This run uses the ASAP7 PDK with modified .lib files. The gates' delay, capacitance and power values were changed, so the results differ from those of the original ASAP7. The other PDK files (.lef, .gds, wire RC) are unchanged.

<file path="config.mk">
export PLATFORM = asap7
export DESIGN_NAME = dmstatus_gen
export DESIGN_NICKNAME = d
export VERILOG_FILES = /design/src/rtl/dmstatus_gen.sv
export SDC_FILE = /design/constraint.sdc
export NUM_CORES = 1
export LEC_CHECK = 0
export BUFFER_PORTS_ARGS = -buffer_cell BUFx2_ASAP7_75t_R
export CAP_MARGIN = 0
export CORE_MARGIN = 2
export CORE_UTILIZATION = 41
export CORNER = TC
export DETAILED_ROUTE_END_ITERATION = 10
export PLACE_DENSITY = 0.79
export SYNTH_ARGS = -nofsm -noshare
export SYNTH_HDL_FRONTEND = slang
export SYNTH_SLANG_ARGS = --single-unit
export TC_NLDM_LIB_FILES = /design/modified/asap7sc7p5t_AO_RVT_TT_nldm_211120.lib /design/modified/asap7sc7p5t_INVBUF_RVT_TT_nldm_220122.lib /design/modified/asap7sc7p5t_OA_RVT_TT_nldm_211120.lib /design/modified/asap7sc7p5t_SIMPLE_RVT_TT_nldm_211120.lib /design/modified/asap7sc7p5t_SEQ_RVT_TT_nldm_220123.lib
</file>
<file path="constraint.sdc">
# times in ps, capacitances in fF
create_clock -name clk_i -period 210 [get_ports clk_i]
set_clock_uncertainty 20 [all_clocks]
set_input_delay 42 -clock clk_i [delete_from_list [all_inputs] [get_ports clk_i]]
set_output_delay 42 -clock clk_i [all_outputs]
set_load 1 [all_outputs]
</file>
<file path="src/rtl/dmstatus_gen.sv">
// dmstatus_gen: folds live hart state, sticky havereset/resumeack flags and the
// authentication handshake into the dmstatus word captured on each DMI read.
module dmstatus_gen #(
  parameter int          NHARTS     = 4,
  parameter logic [3:0]  VERSION    = 4'd2,
  parameter logic        IMPEBREAK  = 1'b1,
  parameter logic        HASRSTHALT = 1'b0,
  parameter logic        AUTH_EN    = 1'b0,
  parameter logic [31:0] AUTH_KEY   = 32'hA5A5_5A5A,
  parameter int          AUTH_LAT   = 8
) (
  input  logic              clk_i,
  input  logic              rst_ni,
  input  logic              dmactive_i,
  input  logic [NHARTS-1:0] hart_halted_i,
  input  logic [NHARTS-1:0] hart_running_i,
  input  logic [NHARTS-1:0] hart_unavail_i,
  input  logic [NHARTS-1:0] hart_reset_i,
  input  logic [NHARTS-1:0] hart_resumeack_i,
  input  logic [19:0]       hartsel_i,
  input  logic              hasel_i,
  input  logic [NHARTS-1:0] hawindow_i,
  input  logic              ackhavereset_i,
  input  logic              resumereq_i,
  input  logic              authdata_wr_i,
  input  logic [31:0]       authdata_i,
  input  logic              rd_req_i,
  output logic              rd_valid_o,
  output logic [31:0]       dmstat_reg_o
);
  typedef enum logic {IDLE, BUSY} state_t;
  state_t            r_state, w_state_nxt;
  logic [7:0]        r_cnt, w_cnt_nxt;
  logic              r_match, w_match_nxt, r_authd, w_authd_nxt;
  logic [NHARTS-1:0] r_havereset, r_resumeack, w_sel, w_hr_nxt, w_ra_nxt;
  logic              w_nonexist, w_any_sel, w_authd, w_authbusy;
  logic [4:0]        w_any, w_all;
  logic [11:0]       w_stat;
  logic [31:0]       w_word;
  logic              r_valid;
  logic [31:0]       r_word;
  always_comb begin
    w_nonexist = hartsel_i >= 20'(NHARTS);
    w_sel      = (w_nonexist ? '0 : NHARTS'(1) << hartsel_i) | (hasel_i ? hawindow_i : '0);
    w_any_sel  = |w_sel;
    w_any      = {|(r_resumeack & w_sel), |(r_havereset & w_sel), |(hart_unavail_i & w_sel),
                  |(hart_running_i & w_sel), |(hart_halted_i & w_sel)};
    w_all      = {&(r_resumeack | ~w_sel), &(r_havereset | ~w_sel), &(hart_unavail_i | ~w_sel),
                  &(hart_running_i | ~w_sel), &(hart_halted_i | ~w_sel)} & {5{w_any_sel}};
    w_stat     = {w_all[3], w_any[3], w_all[4], w_any[4], w_nonexist & ~w_any_sel, w_nonexist,
                  w_all[2], w_any[2], w_all[1], w_any[1], w_all[0], w_any[0]};
    w_authd    = AUTH_EN ? r_authd : 1'b1;
    w_authbusy = AUTH_EN && r_state == BUSY;
    w_word     = {9'b0, IMPEBREAK, 2'b0, w_authd ? w_stat : 12'b0, w_authd, w_authbusy,
                  HASRSTHALT, 1'b0, VERSION};
  end
  // set wins for havereset, clear wins for resumeack; an inactive DM forces both
  always_comb begin
    w_hr_nxt = dmactive_i ? (r_havereset & ~(ackhavereset_i ? w_sel : '0)) | hart_reset_i : '1;
    w_ra_nxt = dmactive_i ? (r_resumeack | hart_resumeack_i) & ~(resumereq_i ? w_sel : '0) : '0;
  end
  always_comb begin
    w_state_nxt = r_state;
    w_cnt_nxt   = r_cnt;
    w_match_nxt = r_match;
    w_authd_nxt = r_authd;
    if (r_state == IDLE && authdata_wr_i && AUTH_EN) begin
      w_state_nxt = BUSY;
      w_cnt_nxt   = 8'(AUTH_LAT - 1);
      w_match_nxt = authdata_i == AUTH_KEY;
    end else if (r_state == BUSY) begin
      w_state_nxt = r_cnt == 8'd0 ? IDLE : BUSY;
      w_cnt_nxt   = r_cnt == 8'd0 ? r_cnt : r_cnt - 8'd1;
      w_authd_nxt = r_cnt == 8'd0 ? r_match : r_authd;
    end
  end
  always_ff @(posedge clk_i) begin
    if (!rst_ni) begin
      r_state     <= IDLE;
      r_cnt       <= 8'd0;
      r_match     <= 1'b0;
      r_authd     <= ~AUTH_EN;
      r_havereset <= '1;
      r_resumeack <= '0;
      r_valid     <= 1'b0;
      r_word      <= 32'd0;
    end else begin
      r_state     <= w_state_nxt;
      r_cnt       <= w_cnt_nxt;
      r_match     <= w_match_nxt;
      r_authd     <= w_authd_nxt;
      r_havereset <= w_hr_nxt;
      r_resumeack <= w_ra_nxt;
      r_valid     <= rd_req_i;
      if (rd_req_i) r_word <= w_word;
    end
  end
  assign rd_valid_o   = r_valid;
  assign dmstat_reg_o = r_word;
endmodule

</file>
<file path="asap7_excerpts/config.mk">
# Some lines of asap7/config.mk
# The design's config.mk overrides what is set with ?=.
export DONT_USE_CELLS          = *x1p*_ASAP7* *xp*_ASAP7*
export DONT_USE_CELLS          += SDF* ICG*
export IO_PLACER_H             ?= M4
export IO_PLACER_V             ?= M5
export PLACE_DENSITY ?= 0.60
export MIN_ROUTING_LAYER       ?= M2
export MIN_CLK_ROUTING_LAYER   ?= M4
export MAX_ROUTING_LAYER       ?= M7
</file>
<file path="asap7_excerpts/tech.lef">
# Some lines of asap7/lef/asap7_tech_1x_201209.lef
LAYER M1
  TYPE ROUTING ;
  DIRECTION VERTICAL ;
  PITCH 0.036 ;
  WIDTH 0.018 ;
END M1
LAYER M2
  TYPE ROUTING ;
  DIRECTION HORIZONTAL ;
  WIDTH 0.018 ;
  PITCH 0.045 0.036 ;
END M2
LAYER M3
  TYPE ROUTING ;
  DIRECTION VERTICAL ;
  PITCH 0.036 ;
  WIDTH 0.018 ;
END M3
LAYER M4
  TYPE ROUTING ;
  DIRECTION HORIZONTAL ;
  PITCH 0.048 ;
  WIDTH 0.024 ;
END M4
LAYER M5
  TYPE ROUTING ;
  DIRECTION VERTICAL ;
  PITCH 0.048 ;
  WIDTH 0.024 ;
END M5
LAYER M6
  TYPE ROUTING ;
  DIRECTION HORIZONTAL ;
  PITCH 0.064 ;
  WIDTH 0.032 ;
END M6
LAYER M7
  TYPE ROUTING ;
  DIRECTION VERTICAL ;
  PITCH 0.064 ;
  WIDTH 0.032 ;
  TYPE ROUTING ;
  DIRECTION VERTICAL ;
END M7
# Some lines of asap7/lef/asap7sc7p5t_28_R_1x_220121a.lef
SITE asap7sc7p5t
  CLASS CORE ;
  SIZE 0.054 BY 0.270 ;
END asap7sc7p5t
</file>
<file path="asap7_excerpts/setRC.tcl">
# Some lines of asap7/setRC.tcl
# Resistance in kohm and capacitance in fF, per um of wire. Final timing uses extracted values instead.
set_layer_rc -layer M2 -resistance 4.62311E-02 -capacitance 1.84542E-01
set_layer_rc -layer M3 -resistance 3.63251E-02 -capacitance 1.53955E-01
set_layer_rc -layer M4 -resistance 2.03083E-02 -capacitance 1.89434E-01
set_layer_rc -layer M5 -resistance 1.93005E-02 -capacitance 1.71593E-01
set_layer_rc -layer M6 -resistance 1.18619E-02 -capacitance 1.76146E-01
set_layer_rc -layer M7 -resistance 1.25311E-02 -capacitance 1.47030E-01
set_wire_rc -signal -resistance 3.23151E-02 -capacitance 1.73323E-01
set_wire_rc -clock -resistance 5.13971E-02 -capacitance 1.44549E-01
</file>
<file path="asap7_excerpts/modified/cells.lib">
/* modified .lib: these are not the original PDK's values */
/* An excerpt, not the whole library; the values are the modified ones that the flow read. Cells:
   for some kinds of gate, the type with the most instances after synthesis of run 1. It also covers
   part of the worst setup path after layout of run 1. Delay tables are given for some arcs of that
   path, cut to the rows and columns near its slews and loads. Of an arc's conditions, only those
   that set its delay on the path are kept. Further tables are examples, with their first few index
   points only. All files have the units and conditions of the first. Other cells, attributes and
   tables are omitted. */
/* /design/modified/asap7sc7p5t_AO_RVT_TT_nldm_211120.lib (modified) */
library (asap7sc7p5t_AO_RVT_TT_nldm_211120) {
  delay_model : table_lookup;
  capacitive_load_unit (1,ff);
  leakage_power_unit : "1pW";
  time_unit : "1ps";
  voltage_unit : "1V";
  nom_voltage : 0.7;
  lu_table_template (delay_template_7x7_x1) {
    variable_1 : input_net_transition;
    variable_2 : total_output_net_capacitance;
  }
  power_lut_template (power_template_7x7_x1) {
    variable_1 : input_transition_time;
    variable_2 : total_output_net_capacitance;
  }
  cell (AO21x1_ASAP7_75t_R) {
    area : 0.08748;
    leakage_power () {
      value : 78.8665;
    }
    pin (Y) {
      direction : output;
      function : "(A1 * A2) + (B)";
      internal_power () {
        related_pin : "B";
        when : "(!A1 * !A2)";
        rise_power (power_template_7x7_x1) {
          index_1 ("5, 10");
          index_2 ("0.72, 1.44");
          values ( \
            "0.0859112, 0.0893571", \
            "0.0823752, 0.0856264" \
          );
        }
      }
    }
    pin (A1) {
      direction : input;
      capacitance : 0.650549;
    }
    pin (A2) {
      direction : input;
      capacitance : 0.666923;
    }
    pin (B) {
      direction : input;
      capacitance : 0.667762;
    }
  }
  cell (AO32x1_ASAP7_75t_R) {
    area : 0.11664;
    pin (Y) {
      direction : output;
      function : "(A1 * A2 * A3) + (B1 * B2)";
      timing () {
        related_pin : "A3";
        timing_sense : positive_unate;
        timing_type : combinational;
        when : "(A1 * A2 * B1 * !B2)";
        cell_fall (delay_template_7x7_x1) {
          index_1 ("5, 10, 20");
          index_2 ("0.72, 1.44");
          values ( \
            "29.5491, 32.9654", \
            "30.9417, 34.3457", \
            "33.581, 36.9934" \
          );
        }
      }
    }
    pin (A1) {
      direction : input;
      capacitance : 0.587807;
    }
    pin (A2) {
      direction : input;
      capacitance : 0.48774;
    }
    pin (A3) {
      direction : input;
      capacitance : 0.544433;
    }
    pin (B1) {
      direction : input;
      capacitance : 0.51837;
    }
    pin (B2) {
      direction : input;
      capacitance : 0.469326;
    }
  }
}
/* /design/modified/asap7sc7p5t_INVBUF_RVT_TT_nldm_220122.lib (modified) */
library (asap7sc7p5t_INVBUF_RVT_TT_nldm_211120) {
  lu_table_template (delay_template_7x7_x1) {
    variable_1 : input_net_transition;
    variable_2 : total_output_net_capacitance;
  }
  power_lut_template (power_template_7x7_x1) {
    variable_1 : input_transition_time;
    variable_2 : total_output_net_capacitance;
  }
  cell (BUFx2_ASAP7_75t_R) {
    area : 0.0729;
    leakage_power () {
      value : 150.069;
    }
    pin (Y) {
      direction : output;
      function : "A";
      timing () {
        related_pin : "A";
        timing_sense : positive_unate;
        timing_type : combinational;
        cell_fall (delay_template_7x7_x1) {
          index_1 ("5, 10");
          index_2 ("1.44, 2.88");
          values ( \
            "13.8518, 16.1383", \
            "15.1157, 17.4185" \
          );
        }
      }
      internal_power () {
        related_pin : "A";
        rise_power (power_template_7x7_x1) {
          index_1 ("5, 10");
          index_2 ("1.44, 2.88");
          values ( \
            "0.238096, 0.249482", \
            "0.233103, 0.243544" \
          );
        }
      }
    }
    pin (A) {
      direction : input;
      capacitance : 0.475508;
    }
  }
  cell (INVx1_ASAP7_75t_R) {
    area : 0.04374;
    leakage_power () {
      value : 53.7167;
    }
    pin (Y) {
      direction : output;
      function : "!A";
      timing () {
        related_pin : "A";
        timing_sense : negative_unate;
        timing_type : combinational;
        cell_rise (delay_template_7x7_x1) {
          index_1 ("5, 10");
          index_2 ("0.72, 1.44");
          values ( \
            "5.18036, 7.38094", \
            "6.52452, 8.71193" \
          );
        }
      }
    }
    pin (A) {
      direction : input;
      capacitance : 0.725316;
    }
  }
}
/* /design/modified/asap7sc7p5t_OA_RVT_TT_nldm_211120.lib (modified) */
library (asap7sc7p5t_OA_RVT_TT_nldm_211120) {
  lu_table_template (delay_template_7x7_x1) {
    variable_1 : input_net_transition;
    variable_2 : total_output_net_capacitance;
  }
  cell (OA21x2_ASAP7_75t_R) {
    area : 0.10206;
    leakage_power () {
      value : 151.149;
    }
    pin (Y) {
      direction : output;
      function : "(A1 * B) + (A2 * B)";
      timing () {
        related_pin : "A2";
        timing_sense : positive_unate;
        timing_type : combinational;
        cell_fall (delay_template_7x7_x1) {
          index_1 ("10, 20, 40");
          index_2 ("1.44, 2.88");
          values ( \
            "17.579, 20.0041", \
            "19.7844, 22.2086", \
            "23.9974, 26.4356" \
          );
        }
      }
    }
    pin (A1) {
      direction : input;
      capacitance : 0.560231;
    }
    pin (A2) {
      direction : input;
      capacitance : 0.59074;
    }
    pin (B) {
      direction : input;
      capacitance : 0.578381;
    }
  }
}
/* /design/modified/asap7sc7p5t_SIMPLE_RVT_TT_nldm_211120.lib (modified) */
library (asap7sc7p5t_SIMPLE_RVT_TT_nldm_211120) {
  lu_table_template (delay_template_7x7_x1) {
    variable_1 : input_net_transition;
    variable_2 : total_output_net_capacitance;
  }
  cell (AND2x2_ASAP7_75t_R) {
    area : 0.08748;
    leakage_power () {
      value : 109.344;
    }
    pin (Y) {
      direction : output;
      function : "(A * B)";
      timing () {
        related_pin : "A";
        timing_sense : positive_unate;
        timing_type : combinational;
        cell_rise (delay_template_7x7_x1) {
          index_1 ("5, 10");
          index_2 ("1.44, 2.88, 5.76");
          values ( \
            "17.6594, 20.9158, 26.5735", \
            "18.7602, 22.0068, 27.6863" \
          );
        }
      }
    }
    pin (A) {
      direction : input;
      capacitance : 0.425327;
    }
    pin (B) {
      direction : input;
      capacitance : 0.463163;
    }
  }
  cell (NAND2x1_ASAP7_75t_R) {
    area : 0.08748;
    leakage_power () {
      value : 110.395;
    }
    pin (Y) {
      direction : output;
      function : "(!A) + (!B)";
      timing () {
        related_pin : "A";
        timing_sense : negative_unate;
        timing_type : combinational;
        cell_rise (delay_template_7x7_x1) {
          index_1 ("5, 10");
          index_2 ("0.72, 1.44, 2.88");
          values ( \
            "10.4809, 13.4747, 19.314", \
            "12.2134, 15.3055, 21.1254" \
          );
        }
      }
    }
    pin (A) {
      direction : input;
      capacitance : 0.92087;
    }
    pin (B) {
      direction : input;
      capacitance : 0.921008;
    }
  }
  cell (NOR2x1_ASAP7_75t_R) {
    area : 0.08748;
    leakage_power () {
      value : 56.6233;
    }
    pin (Y) {
      direction : output;
      function : "(!A * !B)";
      timing () {
        related_pin : "A";
        timing_sense : negative_unate;
        timing_type : combinational;
        cell_rise (delay_template_7x7_x1) {
          index_1 ("5, 10");
          index_2 ("0.72, 1.44, 2.88");
          values ( \
            "5.98252, 7.79102, 11.3538", \
            "6.95173, 8.77451, 12.3558" \
          );
        }
      }
    }
    pin (A) {
      direction : input;
      capacitance : 1.00136;
    }
    pin (B) {
      direction : input;
      capacitance : 1.01718;
    }
  }
  cell (OR4x1_ASAP7_75t_R) {
    area : 0.10206;
    leakage_power () {
      value : 109.257;
    }
    pin (Y) {
      direction : output;
      function : "(A) + (B) + (C) + (D)";
      timing () {
        related_pin : "D";
        timing_sense : positive_unate;
        timing_type : combinational;
        cell_fall (delay_template_7x7_x1) {
          index_1 ("5, 10");
          index_2 ("0.72, 1.44");
          values ( \
            "22.7379, 25.2618", \
            "23.3645, 25.8805" \
          );
        }
      }
    }
    pin (A) {
      direction : input;
      capacitance : 0.566366;
    }
    pin (B) {
      direction : input;
      capacitance : 0.524262;
    }
    pin (C) {
      direction : input;
      capacitance : 0.520388;
    }
    pin (D) {
      direction : input;
      capacitance : 0.53887;
    }
  }
  cell (OR4x2_ASAP7_75t_R) {
    area : 0.11664;
    pin (Y) {
      direction : output;
      function : "(A) + (B) + (C) + (D)";
      timing () {
        related_pin : "A";
        timing_sense : positive_unate;
        timing_type : combinational;
        cell_fall (delay_template_7x7_x1) {
          index_1 ("10, 20, 40");
          index_2 ("2.88, 5.76");
          values ( \
            "28.6311, 33.2122", \
            "29.991, 34.5851", \
            "33.4494, 38.0245" \
          );
        }
      }
    }
    pin (A) {
      direction : input;
      capacitance : 0.564539;
    }
    pin (B) {
      direction : input;
      capacitance : 0.523998;
    }
    pin (C) {
      direction : input;
      capacitance : 0.520908;
    }
    pin (D) {
      direction : input;
      capacitance : 0.537451;
    }
  }
  cell (OR5x1_ASAP7_75t_R) {
    area : 0.11664;
    pin (Y) {
      direction : output;
      function : "(A) + (B) + (C) + (D) + (E)";
      timing () {
        related_pin : "E";
        timing_sense : positive_unate;
        timing_type : combinational;
        cell_fall (delay_template_7x7_x1) {
          index_1 ("5, 10, 20");
          index_2 ("5.76, 11.52");
          values ( \
            "42.839, 55.5612", \
            "43.5228, 56.2404", \
            "44.6897, 57.4191" \
          );
        }
      }
    }
    pin (A) {
      direction : input;
      capacitance : 0.490828;
    }
    pin (B) {
      direction : input;
      capacitance : 0.446184;
    }
    pin (C) {
      direction : input;
      capacitance : 0.444606;
    }
    pin (D) {
      direction : input;
      capacitance : 0.445204;
    }
    pin (E) {
      direction : input;
      capacitance : 0.480647;
    }
  }
  cell (TIELOx1_ASAP7_75t_R) {
    area : 0.04374;
    leakage_power () {
      value : 1.49003;
    }
    pin (L) {
      direction : output;
      function : "0";
    }
  }
}
/* /design/modified/asap7sc7p5t_SEQ_RVT_TT_nldm_220123.lib (modified) */
library (asap7sc7p5t_SEQ_RVT_TT_nldm_220123) {
  lu_table_template (delay_template_7x7) {
    variable_1 : input_net_transition;
    variable_2 : total_output_net_capacitance;
  }
  power_lut_template (passive_power_template_7x1) {
    variable_1 : input_transition_time;
  }
  cell (DFFHQNx1_ASAP7_75t_R) {
    area : 0.2916;
    leakage_power () {
      value : 209.061;
    }
    pin (QN) {
      direction : output;
      function : "IQN";
      timing () {
        related_pin : "CLK";
        timing_sense : non_unate;
        timing_type : rising_edge;
        cell_rise (delay_template_7x7) {
          index_1 ("5, 10");
          index_2 ("0.72, 1.44, 2.88");
          values ( \
            "27.6625, 30.5375, 35.22", \
            "28.6807, 31.5589, 36.2424" \
          );
        }
      }
    }
    pin (CLK) {
      direction : input;
      capacitance : 0.394031;
      internal_power () {
        when : "(!D * !QN)";
        fall_power (passive_power_template_7x1) {
          index_1 ("5, 10, 20");
          values ( \
            "0.556622, 0.553293, 0.547571" \
          );
        }
      }
    }
    pin (D) {
      direction : input;
      capacitance : 0.463822;
    }
    ff (IQN,IQNN) {
      clocked_on : "CLK";
      next_state : "!D";
    }
  }
}
</file>
# results with the modified .lib
---- Use of the excerpt's cells after synthesis of run 1 ----
cells by type
  library cell                   count  area of all instances (um2)
  INVx1                          33     1.443
  BUFx2                          25     1.822
  DFFHQNx1                       22     6.415
  AO21x1                         18     1.575
  AND2x2                         15     1.312
  NAND2x1                        14     1.225
  OA21x2                         12     1.225
  AO32x1                         6      0.700
  OR4x1                          6      0.612
  NOR2x1                         5      0.437
  OR4x2                          1      0.117
  OR5x1                          1      0.117
  TIELOx1                        1      0.044
  types not in the excerpt (17)  57     7.509
  total                          216    24.553

---- Cell delays on the worst setup path of the routed design of run 1 ----
With extracted wires. A load is pins plus wire; the timer also models wire resistance, so a delay can differ from the table's value at that load.
start of the path
  path kind ............................... input-to-reg
  arrival at the input port ............... 42.0 ps
arcs
  library cell  arc      edges         input wire delay (ps)  input slew (ps)  load (fF)  arc delay (ps)
  BUFx2         A to Y   fall to fall  0.1                    0.2              0.72       11.5
  OR4x1         D to Y   fall to fall  0.1                    5.4              0.55       22.2
  OR5x1         E to Y   fall to fall  0.0                    7.8              6.70       44.8
  OR4x2         A to Y   fall to fall  0.7                    37.0             5.17       36.1
  OA21x2        A2 to Y  fall to fall  0.9                    20.3             0.77       18.7
  AO32x1        A3 to Y  fall to fall  0.1                    6.3              0.54       29.0
end of the path
  data arrival time ....................... 206.2 ps
  data required time ...................... 220.5 ps
  path slack .............................. 14.3 ps

# results with the modified .lib
==> results of run 1 <==
[metal layers]
| layer | track usage | part of all wire |
|---|---|---|
| M2 | 0.1275 | 0.35 |
| M3 | 0.1102 | 0.43 |
| M4 | 0.01859 | 0.12 |
| M5 | 0.03642 | 0.098 |
| M6 | 0 | 0 |
| M7 | 0 | 0 |
[metrics by stage]
step,hold slack (ps),instance area (um^2),worst slack (ps)
2_1_floorplan,17.19,25.25,1.421
3_3_place_gp,19.60,32.59,-18.15
3_5_place_dp,20.98,32.59,-18.93
4_1_cts,6.170,32.98,15.08
5_1_grt,7.361,32.98,14.80
6_report,7.174,32.98,14.31
[cell type report]
type,count,share of cell area
clock buffers,4,0.01194
inverters,33,0.04377
multi-input cells,133,0.4425
flip-flops and latches,22,0.1945
well taps,56,0.04951
tie cells,17,0.02255
repair buffers,97,0.2352
[state kept, by name, indices dropped and copies added (netlist names)]
| register | cells |
|---|---|
| rd_valid_o | 1 |
| r_havereset | 4 |
| r_resumeack | 4 |
| dmstat_reg_o | 13 |
[kinds of logic after synthesis]
kind of cell,Yosys count
other,1
AOI/OAI and AO/OA,77
and+or+nand+nor,56
buffers and inverters,60
DFF,22
[worst paths after layout]
kind / to
min: r_havereset[1]
min reg2reg: r_havereset[1]
max: dmstat_reg_o[19]
max reg2reg: dmstat_reg_o[16]
[power by group]
part           internal [mW]  switching [mW]  total [mW]
logic                 0.0684          0.0481       0.117
registers              0.127         0.00352       0.131
clock network         0.0421          0.0327      0.0748
[worst max-delay path, cell delays in order]
cell	delay (ps)
BUFx2	11
OR4x1	22
OR5x1	45
OR4x2	36
OA21x2	19
AO32x1	29
[placed cells by master (no fill, tap or decap), types with 5 or more instances in the layout]
cell type and count:
NAND2x1 14, NOR2x1 5, AO21x1 18, BUFx2 69, AO22x1 5, BUFx3 27, AND2x2 15, AO32x1 6
OR4x1 6, DFFHQNx1 22, INVx1 33, OA21x2 12, AO221x1 8, OA211x2 8, TIELOx1 17, OR2x2 6
==> flow_metrics.tcl, run 1 <==
set metrics [dict create \
    arrival_ps 206 \
    hold_viol 0 \
    die-area_um2 137.8 \
    ys_ff_latch 22 \
    required_ps 221 \
    synth_top_area_cell "DFFHQNx1" \
    nFillCells 353 \
    finalCritPeriodShare 0.9319 \
    hp-start "hart_reset_i[1]" \
    cp_max_fo 8 \
    synth_comb_area_leader "compound AO/OA/AOI/OAI gates" \
    worst_slew_pin_slew_ps 42.07 \
    synth-async-reset-ratio 0 \
    antenna_cells 0 \
    peakVddDrop_mv 2.210 \
    r2r-start "r_resumeack[0]" \
    regArea_um2 6.415 \
    h-tree-depth 1 \
    worst_slew_margin_rel 0.8685 \
    multi_input_area_um2 14.59 \
    synthDistinctLibCells 30 \
    cts_hold_buffers 0 \
    vias_per_cell 6.453 \
    layout-drive-gt1-share 0.4935 \
    area_growth_pct 34.32 \
    num_vias 2336 \
    hold_path.class "in2reg" \
    fp.dieW_um 11.74 \
    clk_latency_ps 34 \
    initial_core_util 0.4235 \
    yosysMostFrequentCell "INVx1" \
    synth.top_cells.by_area "DFFHQNx1 (26%), BUFx2 (7.4%), AO21x1 (6.4%)" \
    synthAdderAreaFrac 0 \
    placement_rows 28 \
    powerDensity_mw_per_mm2 9762 \
    ios 117 \
    synthFlopType "DFFHQNx1" \
    whs_path_depth 3 \
    m2_length_um 243 \
    cp-end-kind "register" \
    grt_pass1_vias 2147 \
    drt-pass1-iter-count 6 \
    core_um2 57.97 \
    rsz0062_at_grt "false" \
    cts_buffer_depth 2 \
    r2r_cells 5 \
    route.detailed.drc 0 \
    finalNetCount 391 \
    cts_setup_buffers 0 \
    drtAntennaViolNets 0 \
    clkTransAtPathRegs_ps 24 \
    place_inst 358 \
    grt_max_degree 13 \
    final_core_util 0.5689 \
    port-buffer-count 66 \
    fmax_mhz 5110 \
    status "complete, no violations" \
    grt_first_pass_wirelength_mm 1.081 \
    cts_tree "built" \
    cap_violations 0 \
    hpwl_um 618.5 \
    totalWireLength_um 702 \
    final_cells 362 \
    leakage_nw 26.17 \
    synth-simple-area-share 0.2067 \
    post-route-min-period_ps 195.7 \
    yosys.area_share.xor_xnor 0 \
    ys_seq_area_frac 0.2613 \
    syn_area_um2 24.55 \
    finalSetupViolCount 0 \
    ys_top_cells_by_count "INVx1 (33), BUFx2 (25), DFFHQNx1 (22), AO21x1 (18), AND2x2 (15)" \
    clock_tree.root_cell "BUFx2" \
    startpoint "hartsel_i[12]" \
    yosys.area.top_type_share 0.2613 \
    grt.total_usage 0.05965 \
    cts_resized 0 \
    cts_sinks 22 \
    timing.setup.tns_ps 0 \
    yosysWarnings 1 \
    dr_wl_m3_um 304 \
    cts_made_buffers 3 \
    slew_violations 0 \
    wl_per_cell_um 1.939 \
    power_mw 0.3220 \
    gr-total-overflow 0 \
    syn_inst 216 \
    wl_m4_um 84 \
    die_h_um 11.74 \
    drt_iter0_drc 54 \
    gp_congestion 0.5112 \
    regToRegSetupSlack_ps 46 \
    cp-start-kind "primary input" \
    syn_area_per_cell_um2 0.1137 \
    synth-compound-area-share 0.3878 \
    crit_type "in2reg" \
]
No activity file was read; power rests on OpenSTA's default activity.
==> inputs of run 2 (changes only) <==
CORE_MARGIN = 1   (was 2)
# results with the modified .lib
==> run 2 against run 1 <==
Net effect: first-iteration DRC count increased by 43%; wire length decreased by 11%; flip-flop and latch count unchanged; maximum frequency decreased by 1.5%; critical path depth unchanged; sequential share of layout area increased by 0.33 points; combinational power about the same; setup slack got worse by 2.9 ps; critical path type unchanged; largest power group unchanged.
==> flow_metrics.tcl, run 2 (synthesized netlist as in run 1, its figures left out) <==
set metrics [dict create \
    status "complete, no violations" \
    wl_m4_um 73 \
    grt_max_degree 13 \
    required_ps 221 \
    hold_path.class "in2reg" \
    cts_made_buffers 3 \
    initial_core_util 0.4235 \
    cp-end-kind "register" \
    worst_slew_margin_rel 0.8596 \
    route.detailed.drc 0 \
    fp.dieW_um 9.738 \
    die_h_um 9.738 \
    post-route-min-period_ps 198.6 \
    clkTransAtPathRegs_ps 25 \
    totalWireLength_um 624 \
    die-area_um2 94.83 \
    peakVddDrop_mv 2.751 \
    hold_viol 0 \
    finalNetCount 386 \
    powerDensity_mw_per_mm2 9849 \
    layout-drive-gt1-share 0.4850 \
    cts_resized 0 \
    cap_violations 0 \
    vias_per_cell 6.580 \
    cts_setup_buffers 0 \
    grt_first_pass_wirelength_mm 1.026 \
    clock_tree.root_cell "BUFx2" \
    grt.total_usage 0.08203 \
    holdWs_ps 8.074 \
    fmax_mhz 5035 \
    gr-total-overflow 0 \
    antenna_cells 0 \
    area_growth_pct 32.06 \
    drtAntennaViolNets 0 \
    cp-start-kind "primary input" \
    gp_congestion 0.4961 \
    cts_hold_buffers 0 \
    core_um2 57.97 \
    grt_pass1_vias 2350 \
    final_core_util 0.5594 \
    drt_iter0_drc 77 \
    cts_sinks 22 \
    finalCritPeriodShare 0.9457 \
    arrival_ps 209 \
    wl_per_cell_um 1.748 \
    largest_reg_flops 13 \
    cts_buffer_depth 2 \
    leakage_nw 25.15 \
    h-tree-depth 1 \
    cp_max_fo 8 \
    finalSetupViolCount 0 \
    ios 117 \
    layout_commonest_cell "BUFx2" \
    num_vias 2349 \
    rsz0062_at_grt "false" \
    worst_slew_pin_slew_ps 44.94 \
    slew_violations 0 \
    clk_latency_ps 33 \
    placement_rows 28 \
    crit_type "in2reg" \
    power_mw 0.3194 \
    hpwl_um 527.9 \
    mostFrequentLayoutCells "BUFx2 (69), INVx1 (33), BUFx3 (24)" \
    m2_length_um 216 \
    dr_wl_m3_um 284 \
    cts_tree "built" \
    drt-pass1-iter-count 4 \
    port-buffer-count 66 \
]
## run 2: changes by cell type in the layout (fill, tap and decap cells not counted), sizes merged
cell	previous run	this run
BUF	101	96
## run 2: stage by stage
step | TNS [ps] | cell area, um^2 | setup WS, ps | instances
after floorplan | 0 | 25.25 | 1.421 | 232
final | 0 | 32.43 | 11.39 | 357
after detailed placement | -197.3 | 32.03 | -20.37 | 353
after global routing | 0 | 32.43 | 10.80 | 357
after global placement | -181.4 | 32.03 | -19.72 | 353
after CTS | 0 | 32.43 | 13.69 | 357
## run 2: critical path: stages
cell	delay [ps]
BUFx2	11
OR4x1	22
OR5x1	46
OR4x2	38
OA21x2	19
AO32x1	29
## run 2: report_power, final
| group | leakage [nW] | total (mW) | internal, mW | switching (mW) |
|---|---|---|---|---|
| logic | 20.2 | 0.114 | 0.0661 | 0.0474 |
| clock network | 0.488 | 0.0751 | 0.0421 | 0.0330 |
| registers | 4.47 | 0.131 | 0.127 | 0.00359 |
| total | 25.2 | 0.319 | 0.235 | 0.0840 |
## run 2: worst paths after layout
kind,start,to,slack (ps),cells after the start
worst max-delay path,hartsel_i[12],dmstat_reg_o[17],11,6
worst min-delay path,hart_reset_i[0],r_havereset[0],8,3
worst max register to register,r_resumeack[0],dmstat_reg_o[16],45,5
worst min register to register,r_havereset[0],r_havereset[0],20,1
## run 2: layer usage
layer,global-route usage,share of wire,up-vias
M7,0,0,-
M6,0,0,0
M5,0.04310,0.080,0
M4,0.02235,0.12,56
M3,0.1599,0.46,208
M2,0.1743,0.35,1170
M1,-,-,915
## run 2: area by class of cell
class	count	area, um^2
Sequential cell	22	6.415
Timing Repair Buffer	92	7.203
Tap cell	56	1.633
Inverter	33	1.443
Fill cell	346	25.54
Multi-Input combinational cell	133	14.59
Tie cell	17	0.7436
Clock buffer	4	0.3937
==> inputs of run 3 (changes only) <==
CORE_ASPECT_RATIO = 0.75   (was unset)
# results with the modified .lib
==> run 3 against run 2 <==
Net effect: sequential power barely moved; setup slack gained 2.8 ps; critical path depth is 1 higher; register-to-register slack worse by 2 ps; global-route usage grew 0.25 points; power shrank 5.1%; utilization increased by 0.16 points; flip-flop and latch count is the same; combinational power hardly changed; largest cell class unchanged.
==> flow_metrics.tcl, run 3 (synthesized netlist as in run 1, its figures left out) <==
set metrics [dict create \
    status "complete, no violations" \
    fp.dieW_um 10.94 \
    antenna_cells 0 \
    mostFrequentLayoutCells "BUFx2 (69), INVx1 (33), BUFx3 (27)" \
    totalWireLength_um 665 \
    grt_max_degree 14 \
    worst_slew_pin_slew_ps 42.62 \
    holdWs_ps 5.525 \
    worst_slack_ps 14.23 \
    rsz0062_at_grt "false" \
    preCtsSetupSlack_ps -22.64 \
    r2r-start "r_resumeack[0]" \
    cp-start-kind "primary input" \
    nFillCells 333 \
    hp-start "hart_reset_i[0]" \
    r2r_cells 5 \
    slowest_delay_ps 41 \
    hold_viol 0 \
    startpoint "hartsel_i[12]" \
    crit_type "in2reg" \
    cts_resized 0 \
    hpwl_um 557 \
    arrival_ps 203 \
    die_h_um 8.701 \
    area_growth_pct 31.11 \
    ios 117 \
    drtAntennaViolNets 0 \
    clock_tree.root_cell "BUFx2" \
    path_delay_family "simple AND/OR/NAND/NOR gates" \
    largest_reg_flops 13 \
    leakage_nw 25.17 \
    drt_iter0_drc 62 \
    num_vias 2377 \
    worst-path-buf-inv 2 \
    cp-end-kind "register" \
    gr-total-overflow 0 \
    layout_commonest_cell "BUFx2" \
    post-route-min-period_ps 195.8 \
    cp_max_fo 6 \
    path_cells "BUFx2, OR4x1, OR5x1, BUFx3, OAI21x1, AND2x2, AO32x1" \
    die-area_um2 95.15 \
    crit_path_top_delay_cell "OR5x1" \
    port-buffer-count 66 \
    worst_slew_margin_rel 0.8668 \
    grt_first_pass_wirelength_mm 1.034 \
    finalSetupViolCount 0 \
    cts_buffer_depth 2 \
    final_core_util 0.5610 \
    fmax_mhz 5108 \
    peakVddDrop_mv 2.176 \
    cts_made_buffers 3 \
    finalNetCount 388 \
    wl_per_cell_um 1.895 \
    core_um2 57.39 \
    cts_setup_buffers 0 \
    drt-pass1-iter-count 4 \
    powerDensity_mw_per_mm2 9411 \
    r2r-end "dmstat_reg_o[16]" \
    cap_violations 0 \
    clkTransAtPathRegs_ps 27 \
    hold_path.class "in2reg" \
    required_ps 217 \
    clk_latency_ps 35 \
    slew_violations 0 \
    cts_hold_buffers 0 \
    regToRegSetupSlack_ps 43 \
    grt.total_usage 0.08454 \
    layout-drive-gt1-share 0.4884 \
    vias_per_cell 6.772 \
    cts_tree "built" \
    cts_sinks 22 \
    gp_congestion 0.5579 \
    whs_path_depth 3 \
    initial_core_util 0.4278 \
    placement_rows 24 \
    hold_end "r_havereset[0]" \
    finalCritPeriodShare 0.9322 \
    h-tree-depth 1 \
    route.detailed.drc 0 \
    grt_pass1_vias 2236 \
]
-- run 3: changes by cell type in the layout (fill, tap and decap cells not counted) --
cell / change
BUFx8: -1
INVx2: +1
BUFx3: +3
BUFx6f: -1
-- run 3: worst max path at each step --
stage                                  end  slack [ps]  cells past startpoint
after floorplan           dmstat_reg_o[17]           1                      6
after global placement    dmstat_reg_o[11]         -20                      7
after detailed placement  dmstat_reg_o[17]         -23                      7
after CTS                 dmstat_reg_o[17]          17                      7
after global routing      dmstat_reg_o[11]          12                      7
final                     dmstat_reg_o[17]          14                      7
-- run 3: cell type report --
type	instances	area (um^2)	area share
clock inverters	1	0.05832	0.001812
well taps	48	1.400	0.04348
tie cells	17	0.7436	0.02310
clock buffers	3	0.2187	0.006793
repair buffers	94	7.319	0.2274
multi-input cells	133	14.59	0.4534
flip-flops and latches	22	6.415	0.1993
inverters	33	1.443	0.04484
-- run 3: routing by layer --
layer / vias to the layer above / track usage / part of all wire / wire length [um]
M3: 245 / 0.1453 / 0.41 / 270
M6: 0 / 0 / 0 / 0
M7: - / 0 / 0 / 0
M4: 63 / 0.03639 / 0.15 / 103
M5: 0 / 0.04163 / 0.087 / 58
M2: 1150 / 0.1927 / 0.35 / 232
M1: 919 / - / - / -
-- run 3: tightest hold or removal path, stage by stage --
cell     delay [ps]
BUFx2            12
NOR2x1            7
AOI22x1           9
-- run 3: through the flow --
| stage | area, um^2 | setup TNS [ps] | total power [mW] | cells |
|---|---|---|---|---|
| after floorplan | 25.25 | 0 | 0.2034 | 232 |
| after global placement | 31.92 | -149.5 | 0.2475 | 347 |
| after detailed placement | 31.92 | -174.2 | 0.2490 | 347 |
| after CTS | 32.19 | 0 | 0.3033 | 351 |
| after global routing | 32.19 | 0 | 0.3117 | 351 |
| final | 32.19 | 0 | 0.3029 | 351 |
-- run 3: where the power goes --
| group | leakage [nW] | internal (mW) | total (mW) | switching, mW |
|---|---|---|---|---|
| combinational | 20.4 | 0.0662 | 0.114 | 0.0480 |
| sequential | 4.47 | 0.127 | 0.131 | 0.00351 |
| clock | 0.279 | 0.0218 | 0.0582 | 0.0364 |
| total | 25.2 | 0.215 | 0.303 | 0.0879 |
